`src/rtl/ctrl_lectura_pkg.sv`:
```
// ctrl_lectura_pkg
// Shared definitions for the memory read-fetch sequencer (control_lectura_mem).
// Contents:
//   state_t        FSM state encoding (3 bits)
//   WORD_BYTES     pixels (bytes) packed in one 32-bit memory word
//   IMG_W, IMG_H   default image size in pixels
//   NUM_WORDS_DEF  default number of memory words in one frame
package ctrl_lectura_pkg;

  // Fetch sequence per word: CHECK -> REQ -> WAIT_ACK -> SAVE -> HOLD
  typedef enum logic [2:0] {
    ST_IDLE     = 3'd0,
    ST_CHECK    = 3'd1,
    ST_REQ      = 3'd2,
    ST_WAIT_ACK = 3'd3,
    ST_SAVE     = 3'd4,
    ST_HOLD     = 3'd5
  } state_t;

  localparam int WORD_BYTES    = 4;
  localparam int IMG_W         = 128;
  localparam int IMG_H         = 128;
  localparam int NUM_WORDS_DEF = IMG_W * IMG_H / WORD_BYTES;

endpackage

```
`src/rtl/control_lectura_mem.sv`:
```
// control_lectura_mem
// Walks a contiguous block of NUM_WORDS 32-bit words starting at BASE_ADDR.
// Each word is fetched with a single-outstanding req/ack handshake, registered,
// and written into buffer_pixeles_mem with a one-cycle save_mem_data strobe,
// but only after the buffer has reported space_available.
//
// Ports:
//   clk, reset       system clock; synchronous active-high reset
//   start            one-cycle pulse, starts a frame when idle
//   mem_req/mem_addr memory read request (level) and word address
//   mem_ack          one-cycle acknowledge, mem_rdata valid in that cycle
//   mem_rdata        memory read data
//   space_available  buffer can accept one more word
//   save_mem_data    one-cycle write strobe to the buffer
//   memory_data      registered word presented to the buffer
//   busy             frame in progress
//   done             one-cycle pulse after the last word has been saved
//
// Build option:
//   CTRL_LECTURA_CONTINUO_EN  when defined, the frame restarts automatically
//                             after the last word (done still pulses, busy
//                             stays high) until reset.
module control_lectura_mem
  import ctrl_lectura_pkg::*;
#(
  parameter int                    ADDR_WIDTH = 18,
  parameter logic [ADDR_WIDTH-1:0] BASE_ADDR  = '0,
  parameter int                    NUM_WORDS  = NUM_WORDS_DEF
) (
  input  logic                  clk,
  input  logic                  reset,
  input  logic                  start,
  output logic                  mem_req,
  output logic [ADDR_WIDTH-1:0] mem_addr,
  input  logic                  mem_ack,
  input  logic [31:0]           mem_rdata,
  input  logic                  space_available,
  output logic                  save_mem_data,
  output logic [31:0]           memory_data,
  output logic                  busy,
  output logic                  done
);

  localparam int               CNT_W = $clog2(NUM_WORDS + 1);
  localparam logic [CNT_W-1:0] LAST  = CNT_W'(NUM_WORDS);

  state_t           state;
  state_t           state_next;
  logic [CNT_W-1:0] counter;
  logic             frame_end;

  // counter already holds the number of saved words when HOLD is reached
  assign frame_end = (counter == LAST);

  // The request and the write strobe are pure state decodes, so they never
  // depend combinationally on the memory or buffer inputs.
  assign mem_req       = (state == ST_REQ) || (state == ST_WAIT_ACK);
  assign save_mem_data = (state == ST_SAVE);

  // Next-state logic. HOLD deliberately ignores space_available: the buffer
  // needs that cycle to update its flag after the write we just issued.
  always_comb begin
    state_next = state;
    case (state)
      ST_IDLE:     if (start) state_next = ST_CHECK;
      ST_CHECK:    if (space_available) state_next = ST_REQ;
      ST_REQ:      state_next = ST_WAIT_ACK;
      ST_WAIT_ACK: if (mem_ack) state_next = ST_SAVE;
      ST_SAVE:     state_next = ST_HOLD;
      ST_HOLD: begin
        if (frame_end) begin
`ifdef CTRL_LECTURA_CONTINUO_EN
          state_next = ST_CHECK;
`else
          state_next = ST_IDLE;
`endif
        end else begin
          state_next = ST_CHECK;
        end
      end
      default:     state_next = ST_IDLE;
    endcase
  end

  // State register plus datapath: word counter, address, captured data and
  // the busy/done flags. mem_addr is kept equal to BASE_ADDR + counter
  // (modulo 2**ADDR_WIDTH) by stepping both together.
  always_ff @(posedge clk) begin
    if (reset) begin
      state       <= ST_IDLE;
      counter     <= '0;
      mem_addr    <= BASE_ADDR;
      memory_data <= '0;
      busy        <= 1'b0;
      done        <= 1'b0;
    end else begin
      state <= state_next;
      done  <= 1'b0;
      case (state)
        ST_IDLE: begin
          if (start) begin
            busy     <= 1'b1;
            counter  <= '0;
            mem_addr <= BASE_ADDR;
          end
        end
        ST_WAIT_ACK: begin
          if (mem_ack) memory_data <= mem_rdata;
        end
        ST_SAVE: begin
          counter  <= counter + CNT_W'(1);
          mem_addr <= mem_addr + ADDR_WIDTH'(1);
        end
        ST_HOLD: begin
          if (frame_end) begin
            done     <= 1'b1;
            counter  <= '0;
            mem_addr <= BASE_ADDR;
`ifndef CTRL_LECTURA_CONTINUO_EN
            busy     <= 1'b0;
`endif
          end
        end
        default: ;
      endcase
    end
  end

endmodule

```
`config.mk`:
```
export PLATFORM = asap7
export DESIGN_NAME = control_lectura_mem
export DESIGN_NICKNAME = d
export VERILOG_FILES = /design/src/rtl/ctrl_lectura_pkg.sv /design/src/rtl/control_lectura_mem.sv
export SDC_FILE = /design/constraint.sdc
export NUM_CORES = 1
export LEC_CHECK = 0
export ABC_AREA = 1
export ABC_CLOCK_PERIOD_IN_PS = 420
export BUFFER_PORTS_ARGS = -buffer_cell BUFx2_ASAP7_75t_R
export CORE_MARGIN = 1
export CORE_UTILIZATION = 35
export CORNER = TC
export CTS_CLUSTER_DIAMETER = 25
export DETAILED_ROUTE_END_ITERATION = 10
export PLACE_DENSITY_LB_ADDON = 0.25
export RECOVER_POWER = 50
export SLEW_MARGIN = 10
export SYNTH_ARGS = -nofsm -noshare
export SYNTH_HDL_FRONTEND = slang
export SYNTH_SLANG_ARGS = --single-unit
```
`constraint.sdc`:
```
# times in ps, capacitances in fF
create_clock -name clk -period 420 [get_ports clk]
set_input_delay 42 -clock clk [delete_from_list [all_inputs] [get_ports clk]]
set_output_delay 42 -clock clk [all_outputs]
set_load 2 [all_outputs]
```
## Word level (Yosys, flattened, before mapping)

Index checks and enable logic that the tools add are counted.

| word-level totals | value |
|---|---|
| register bits | 68 |
| input bits | 37 |
| output and inout port bits | 54 |

| operators by class | value |
|---|---|
| $add $sub $neg | 2 |
| equal/unequal tests | 10 |
| multiplexer cells | 15 |
| bitwise gates (word level) | 1 |
| reductions and logical operators | 9 |

Operators with widths:

| kind | number |
|---|---|
| $pmux 18 s3 | 1 |
| $pmux 13 s3 | 1 |
| $mux 18 | 2 |
| $mux 13 | 2 |
| $add 18x1->18 const B | 1 |
| $pmux 3 s6 | 1 |
| $add 13x1->13 const B | 1 |
| $eq 13x13->1 const B | 1 |
| $mux 3 | 3 |
| $reduce_and 3->1 | 3 |
| $ne 2x2->1 const B | 4 |
| $eq 3x2->1 const B | 2 |
| $eq 3x3->1 const B | 2 |
| $mux 1 | 4 |
| $eq 3x1->1 const B | 1 |
| $logic_not 3->1 | 1 |
| $reduce_bool 3->1 | 1 |
| $pmux 1 s2 | 1 |
| $reduce_and 2->1 | 1 |
| $reduce_bool 2->1 | 1 |
| $reduce_or 2->1 | 1 |
| $logic_or 1x1->1 | 1 |
| $not 1->1 | 1 |

## Logic depth before layout (Yosys ltp)

Gate-level depths: netlist of the first run.

| logic depth | value |
|---|---|
| depth in word-level cells | 3 |
| mapped depth | 8 |

## Worst setup path after synthesis of the first run

Ideal clock, no wire load.

| timing | value |
|---|---|
| kind | reg2reg |
| start point | register state[1] |
| end point | register memory_data[29] |
| setup time | 20.2 ps |
| arrival time | 226.1 ps |
| required time | 399.8 ps |
| setup slack | 173.7 ps |
| cell stages (with the launch flop) | 8 |
| buffers on the path | 2 |
| period minus slack after synthesis | 246.3 ps |
| cell sequence | DFFHQNx1 INVx2 NAND2x1 OR3x1 BUFx3 BUFx4f NAND2x1 OA211x2 |

| on the way | value |
|---|---|
| longest elaborated chain between the ends | 2 |

RTL lines:

| element | RTL line | RTL |
|---|---|---|
| start: declaration | control_lectura_mem.sv:47 | `state_t state;` |
| start signal: assignment | control_lectura_mem.sv:97 | `state <= state_next;` |
| $eq 3x2->1 | control_lectura_mem.sv:99 | `case (state)` |
| $reduce_and 2->1 (no line) | -- |  |
| end signal: assignment | control_lectura_mem.sv:108 | `if (mem_ack) memory_data <= mem_rdata;` |
| end: declaration | control_lectura_mem.sv:39 | `output logic [31:0] memory_data,` |

Every way passes these cells.
A chain may end at the register's enable or synchronous reset.

## Final worst setup path of the first run

| timing | value |
|---|---|
| start point | register state[1] |
| end point | register memory_data[24] |

The elaborated chain is that of the path after synthesis.

==> flow_summary.toml, run 1 <==
[sta]
rsz0062_at_grt = "false"
fmax_mhz = 2850
fin_skew_ps = 3.47
tns_ps = 0
setup_violations = 0
final.period_utilization_pct = 83.5
hold_violations = 0
period_minus_slack_ps = 351
final_max_slew_viol_count = 0
worstMarginPinSlew_ps = 269
relSlewSlack_pct = 16.1

[floorplan]
design.core.area_um2 = 151
initial_core_util_pct = 36.2
die-area_um2 = 210
num_rows = 45
die_h_um = 14.5
pin_count = 91
fp.dieW_um = 14.5

[grt]
grt_pass1_vias = 3692
grt_pass1_wl_um = 1770
grt_overflow_total = 0
grt.total_usage_pct = 6.54
grt_max_degree = 65

[routing]
drc_errors = 0
drtIter0Drc = 56
vias = 3786
viasPerCell = 6.15
antenna_violating_nets_post_route = 0
wirelength_um = 1100
wire_per_inst_um = 1.79
firstDrtPassIters = 3

[clock_tree]
clk_latency_ps = 63
path_clk_slew_ps = 24
cts.sink_count = 68
cts_root_buf = "BUFx4"
htreeDepth = 3
cts_max_path_buffers = 2
cts_tree = "built"
post-cts-setup-buffer-count = 0
cts_resized = 0
hold_buffers = 0
cts_buffers = 9

[finish]
syn2layout_area_growth_pct = 17.0
most-common-layout-cells = "BUFx2, INVx1, DFFHQNx1"
layout_commonest_cell = "BUFx2"
seq_area_um2 = 19.8
diodes = 0
n_fill_cell = 777
fin_nets = 559
multi_input_area_um2 = 28.8
layout-drive-gt1-share_pct = 32.3

[yosys]
yosysSeqAreaShare_pct = 36.3
syn_area_um2 = 54.6
yosysWarnings = 1
synth_cells = 441
synthDistinctLibCells = 24
ys_ff_latch = 68
synth_area_per_cell_um2 = 0.124
synth_fp_nets = 478

[place]
portBuffers = 90
gp_congestion = 0.515
dp_hpwl_um = 791

[setup_path]
cp-start-kind = "flop"
cp-end-kind = "flop"
cp.arrival_ps = 401
crit_path_end = "memory_data[24]"
reg2reg_to = "memory_data[24]"
reg2reg_depth = 5
cp_max_fo = 64
cp.required_ps = 470
timing.rr.start = "state[1]"
r2r_slack_ps = 69
critPathKind = "flop to flop"
crit_path_start = "state[1]"

[flow_run]
cap_violations = 0

[power]
power_uw = 419
power_density_nw_per_um2 = 6560
ir_drop_mv = 2.52
leakage_uw = 0.0578

[status]
outcome = "finished, final reports clean"

[worst_hold_path]
hold_class = "primary input to flop"
-- kinds of logic (layout without fill, tap and decap cells) --
logic type             Yosys count  count (layout)  synth area share, %
AO/OA/AOI/OAI                  135             135                 27.7
buffers and inverters          102             187                 10.8
flip-flops                      68              68                 36.3
AND/OR/NAND/NOR                136             136                 25.2
-- cells in the mapped netlist --
master,number,area [um^2]
OA21x2,3,0.306
AOI21x1,36,4.20
OR4x1,1,0.102
INVx2,8,0.467
NOR2x2,9,1.31
NAND3x1,11,1.76
AND2x2,6,0.525
BUFx3,3,0.262
AND4x1,1,0.102
BUFx4f,2,0.233
BUFx6f,6,0.875
BUFx2,15,1.09
INVx1,68,2.97
NAND2x1,65,5.69
OAI21x1,43,5.02
AO21x1,21,1.84
OR3x4,1,0.131
NOR2x1,20,1.75
OR3x1,7,0.612
NOR3x1,3,0.481
DFFHQNx1,68,19.8
NAND2x2,4,0.583
AND3x1,8,0.700
OA211x2,32,3.73
-- per-layer routing --
metal	vias to the layer above	track usage [%]	wire length, um
M1	1586	-	-
M2	1989	15.5	483
M3	173	11.8	480
M4	38	2.70	99
M5	0	2.10	37
M6	0	0	0
M7	-	0	0
-- worst min path at each step --
stage	endpoint	slack, ps	cells past startpoint	from
floorplan	state[1]	57	2	mem_ack
global placement	counter[3]	69	3	counter[3]
detailed placement	counter[3]	71	3	counter[3]
CTS	memory_data[9]	5	2	mem_rdata[9]
global route	memory_data[25]	2	2	mem_rdata[25]
finish	memory_data[9]	8	2	mem_rdata[9]
-- per-stage QoR --
stage / hold WS [ps] / setup slack [ps] / utilization (%) / area [um^2] / instances
6_report: 7.85 / 69.4 / 42.3 / 63.8 / 616
5_1_grt: 2.35 / 53.4 / 42.3 / 63.8 / 616
4_1_cts: 5.15 / 92.3 / 42.5 / 64.1 / 616
3_5_place_dp: 71.0 / 146 / 41.1 / 62.0 / 601
3_3_place_gp: 69.1 / 149 / 41.1 / 62.0 / 601
2_1_floorplan: 57.4 / 174 / - / 54.6 / 441
-- registers in the layout, indices dropped and copies added, names as in the netlist --
signal and flops:
mem_addr 18, memory_data 32, done 1, state 3
counter 13, busy 1
-- power breakdown --
group          internal, uW  switching, uW
clock                  90.1           74.3
sequential              197           3.47
combinational          19.6           34.5
-- cell type report --
cell class                      count  area share (%)
Clock inverter                      4           0.502
Timing Repair Buffer               96            11.1
Clock buffer                       11            2.81
Sequential cell                    68            31.1
Tap cell                           90            4.11
Inverter                           76            5.32
Multi-Input combinational cell    271            45.1
-- critical path, cell delays in order (launching register included) --
cell	delay, ps
DFFHQNx1	76
INVx1	26
NAND2x1	22
OR3x1	19
BUFx2	119
OA211x2	60
Power figures use the tool's default switching activity.
==> inputs of run 2 (changes only) <==
Settings changed: ABC_CLOCK_PERIOD_IN_PS 420 to 336.
Clock period 420 ps to 336 ps, I/O delays scaled along.
==> flow_summary.toml, run 2 (same netlist as run 1, synthesis figures left out) <==
[status]
outcome = "finished, final reports clean"

[routing]
drc_errors = 0
antenna_violating_nets_post_route = 0
wl_m4_um = 119
vias = 3960
wire_per_inst_um = 1.69
wl_m3_um = 466
viasPerCell = 6.07
drtIter0Drc = 124
wirelength_um = 1110
firstDrtPassIters = 4
wl_m2_um = 487

[sta]
layout_setup_ws_ps = 19.2
fin_skew_ps = 3.40
worstMarginPinSlew_ps = 136
hold_violations = 0
hold_slack_ps = 11.7
period_minus_slack_ps = 317
fmax_mhz = 3160
relSlewSlack_pct = 57.5
final.period_utilization_pct = 94.3
final_max_slew_viol_count = 0
setup_violations = 0
tns_ps = 0
rsz0062_at_grt = "false"

[setup_path]
critPathKind = "flop to primary output"
crit_path_cell_trace = "NAND2x1 -> NOR2x1 -> BUFx3 -> BUFx2"
r2r_slack_ps = 56
cpPeakStageDelay_ps = 77
cp-end-kind = "primary output"
cpMaxStageDelayCell = "DFFHQNx1"
cp_max_fo = 21
cp.required_ps = 302
cp-start-kind = "flop"
cp.arrival_ps = 283

[grt]
grt_pass1_wl_um = 1820
grt.total_usage_pct = 6.69
grt_overflow_total = 0
grt_pass1_vias = 3798
grt_max_degree = 65

[floorplan]
num_rows = 45
die-area_um2 = 210
pin_count = 91
design.core.area_um2 = 151
die_h_um = 14.5
fp.dieW_um = 14.5
initial_core_util_pct = 36.2

[power]
power_uw = 491
power_density_nw_per_um2 = 7430
ir_drop_mv = 2.50
leakage_uw = 0.0598

[finish]
layout_commonest_cell = "BUFx2"
diodes = 0
top_register = "memory_data"
final_design_area_no_fill_um2 = 66.1
layout-drive-gt1-share_pct = 36.5
largest_reg_flops = 32
syn2layout_area_growth_pct = 21.2
fin_nets = 594
most-common-layout-cells = "BUFx2, INVx1, DFFHQNx1"
reg_top3 = "memory_data: 32 flops, mem_addr: 18 flops, counter: 13 flops"

[clock_tree]
htreeDepth = 3
clk_latency_ps = 63
cts_max_path_buffers = 2
post-cts-setup-buffer-count = 0
cts_tree = "built"
cts_root_buf = "BUFx4"
path_clk_slew_ps = 23
cts.sink_count = 68
cts_buffers = 9

[place]
portBuffers = 90
dp_hpwl_um = 779
gp_congestion = 0.541
post_dp_cell_area_um2 = 62.2
dp_slack_ps = 69.9

[flow_run]
cap_violations = 0

[worst_hold_path]
hold_class = "primary input to flop"
run 2: changes by cell type in the layout (fill, tap and decap cells not counted), sizes merged:
cell  change
BUF      +35
INV       +1
run 2: metrics by stage:
| stage | utilization [%] | cells |
|---|---|---|
| after floorplan | - | 441 |
| after detailed placement | 41.2 | 603 |
| after CTS | 43.9 | 652 |
| after global routing | 43.8 | 652 |
| final | 43.8 | 652 |
| after global placement | 41.2 | 603 |
run 2: path summary, 6_finish.rpt:
path,from,to,cells past startpoint
min reg2reg,counter[3],counter[3],2
max reg2reg,state[2],mem_addr[0],7
min,reset,counter[2],4
max,state[1],save_mem_data,4
run 2: area by class of cell:
class                           instances  area, um^2
Clock buffer                           11        1.20
Clock inverter                          5       0.423
Fill cell                             761        84.8
Inverter                               76        3.38
Multi-Input combinational cell        271        28.8
Sequential cell                        68        19.8
Tap cell                               90        2.62
Timing Repair Buffer                  131        9.89
run 2: layer usage:
layer,vias to the layer above,global-route usage (%),share of wire [%]
M5,0,1.71,2.9
M4,34,3.15,11
M3,204,11.7,42
M7,-,0,0
M6,0,0,0
M2,2065,16.2,44
M1,1657,-,-
run 2: power by group:
group	internal, uW	switching, uW	leakage (uW)	total [uW]
clock	70.7	92.5	0.00194	163
sequential	246	4.42	0.0149	251
combinational	31.8	45.8	0.0430	77.7
run 2: critical path, delay by kind of cell, from the launching register on:
family,cells,cell delay [ps]
buffers and inverters,2,86
flip-flops,1,77
AND/OR/NAND/NOR,2,49
run 2: repair_timing:
action | 4_1_cts | 5_1_grt
endpoints found under the setup margin | 0 | 0
gates resized for setup | 0 | 0
hold buffers | 33 | 0
endpoints found under the hold margin | 33 | 0
==> inputs of run 3 (changes only) <==
Settings changed: HOLD_SLACK_MARGIN set to 15.0.
==> flow_summary.toml, run 3 (same netlist as run 1, synthesis figures left out) <==
[status]
outcome = "finished, final reports clean"

[worst_hold_path]
holdPathEnd = "memory_data[3]"
hold_class = "primary input to flop"
holdPathStages = 3
hp-start = "mem_rdata[3]"

[clock_tree]
clk_latency_ps = 63
cts_max_path_buffers = 2
cts_buffers = 9
cts_root_buf = "BUFx4"
cts_resized = 0
cts.sink_count = 68
path_clk_slew_ps = 23
cts_tree = "built"
post-cts-setup-buffer-count = 0
htreeDepth = 3

[sta]
rsz0062_at_grt = "false"
final_max_slew_viol_count = 0
setup_violations = 0
fmax_mhz = 3160
hold_violations = 0
tns_ps = 0
fin_skew_ps = 3.47
relSlewSlack_pct = 58.4
period_minus_slack_ps = 317
final.period_utilization_pct = 94.3
worstMarginPinSlew_ps = 133

[finish]
most-common-layout-cells = "BUFx2, INVx1, DFFHQNx1"
reg_top3 = "memory_data: 32 flops, mem_addr: 18 flops, counter: 13 flops"
multi_input_area_um2 = 28.8
diodes = 0
fin_util_pct = 45.4
seq_area_um2 = 19.8
fin_nets = 626
n_fill_cell = 755
layout_commonest_cell = "BUFx2"
syn2layout_area_growth_pct = 25.4
layout-drive-gt1-share_pct = 39.9
final_cells = 684
largest_reg_flops = 32
final_design_area_no_fill_um2 = 68.5
top_register = "memory_data"

[setup_path]
crit_path_start = "state[1]"
timing.rr.start = "state[2]"
critPathKind = "flop to primary output"
cp.required_ps = 302
cp-start-kind = "flop"
reg2reg_to = "mem_addr[0]"
cp.arrival_ps = 283
reg2reg_depth = 7
cp_max_fo = 21
cp-end-kind = "primary output"
r2r_slack_ps = 56

[routing]
drc_errors = 0
drtIter0Drc = 124
wire_per_inst_um = 1.68
firstDrtPassIters = 3
wl_m4_um = 120
wirelength_um = 1150
wl_m3_um = 502
viasPerCell = 6.06
wl_m2_um = 496
antenna_violating_nets_post_route = 0
vias = 4144

[power]
leakage_uw = 0.0620
power_uw = 498
ir_drop_mv = 2.53
power_density_nw_per_um2 = 7280

[place]
dp_hpwl_um = 779
dp.cells = 603
portBuffers = 90
post_dp_cell_area_um2 = 62.2
gp_congestion = 0.541

[grt]
grt.total_usage_pct = 6.70
grt_pass1_vias = 3825
grt_max_degree = 65
grt_pass1_wl_um = 1830
grt_overflow_total = 0

[floorplan]
die-area_um2 = 210
design.core.area_um2 = 151
pin_count = 91
die_h_um = 14.5
fp.dieW_um = 14.5
num_rows = 45
initial_core_util_pct = 36.2

[flow_run]
cap_violations = 0
==> run 3: cell count changes in the layout (fill, tap and decap cells not counted) <==
cell   previous run  this run
BUFx2           125       157
==> run 3: how the worst max path moves through the flow <==
| stage | end | slack [ps] | cells past startpoint |
|---|---|---|---|
| floorplan | memory_data[29] | 90 | 7 |
| global placement | mem_addr[0] | 74 | 7 |
| detailed placement | memory_data[29] | 70 | 6 |
| CTS | save_mem_data | 17 | 4 |
| global route | save_mem_data | 5 | 4 |
| finish | save_mem_data | 19 | 4 |
==> run 3: routing by layer <==
layer / vias to the layer above / part of all wire, % / global-route usage (%)
M1: 1721 / - / -
M2: 2174 / 43 / 16.2
M3: 215 / 44 / 11.9
M4: 34 / 10 / 3.17
M5: 0 / 2.8 / 1.67
M6: 0 / 0 / 0
M7: - / 0 / 0
==> run 3: timing repair <==
item                                    in CTS  in global routing
hold buffers                                39                 26
endpoints found under the setup margin       0                  0
endpoints found under the hold margin       36                 26
==> run 3: cell type report <==
type                    count  area share [%]
flip-flops and latches     68            29.0
clock buffers              11            1.75
inverters                  76            4.94
multi-input cells         271            42.0
well taps                  90            3.83
clock inverters             5           0.618
repair buffers            163            17.8
==> run 3: metrics by stage <==
step	hold WS [ps]	setup slack, ps
2_1_floorplan	49.0	89.7
3_3_place_gp	69.5	73.9
3_5_place_dp	68.4	69.9
4_1_cts	15.1	16.9
5_1_grt	15.6	4.72
6_report	19.3	19.3
==> run 3: power by group <==
group | internal [uW] | switching, uW | total, uW
clock network | 70.7 | 92.7 | 163
logic | 36.5 | 47.5 | 84.1
registers | 246 | 4.45 | 251
total | 353 | 145 | 498
==> run 3: worst max-delay path, cell delays in order, from the launching register on <==
cell	delay, ps
DFFHQNx1	77
NAND2x1	31
NOR2x1	18
BUFx3	47
BUFx2	40
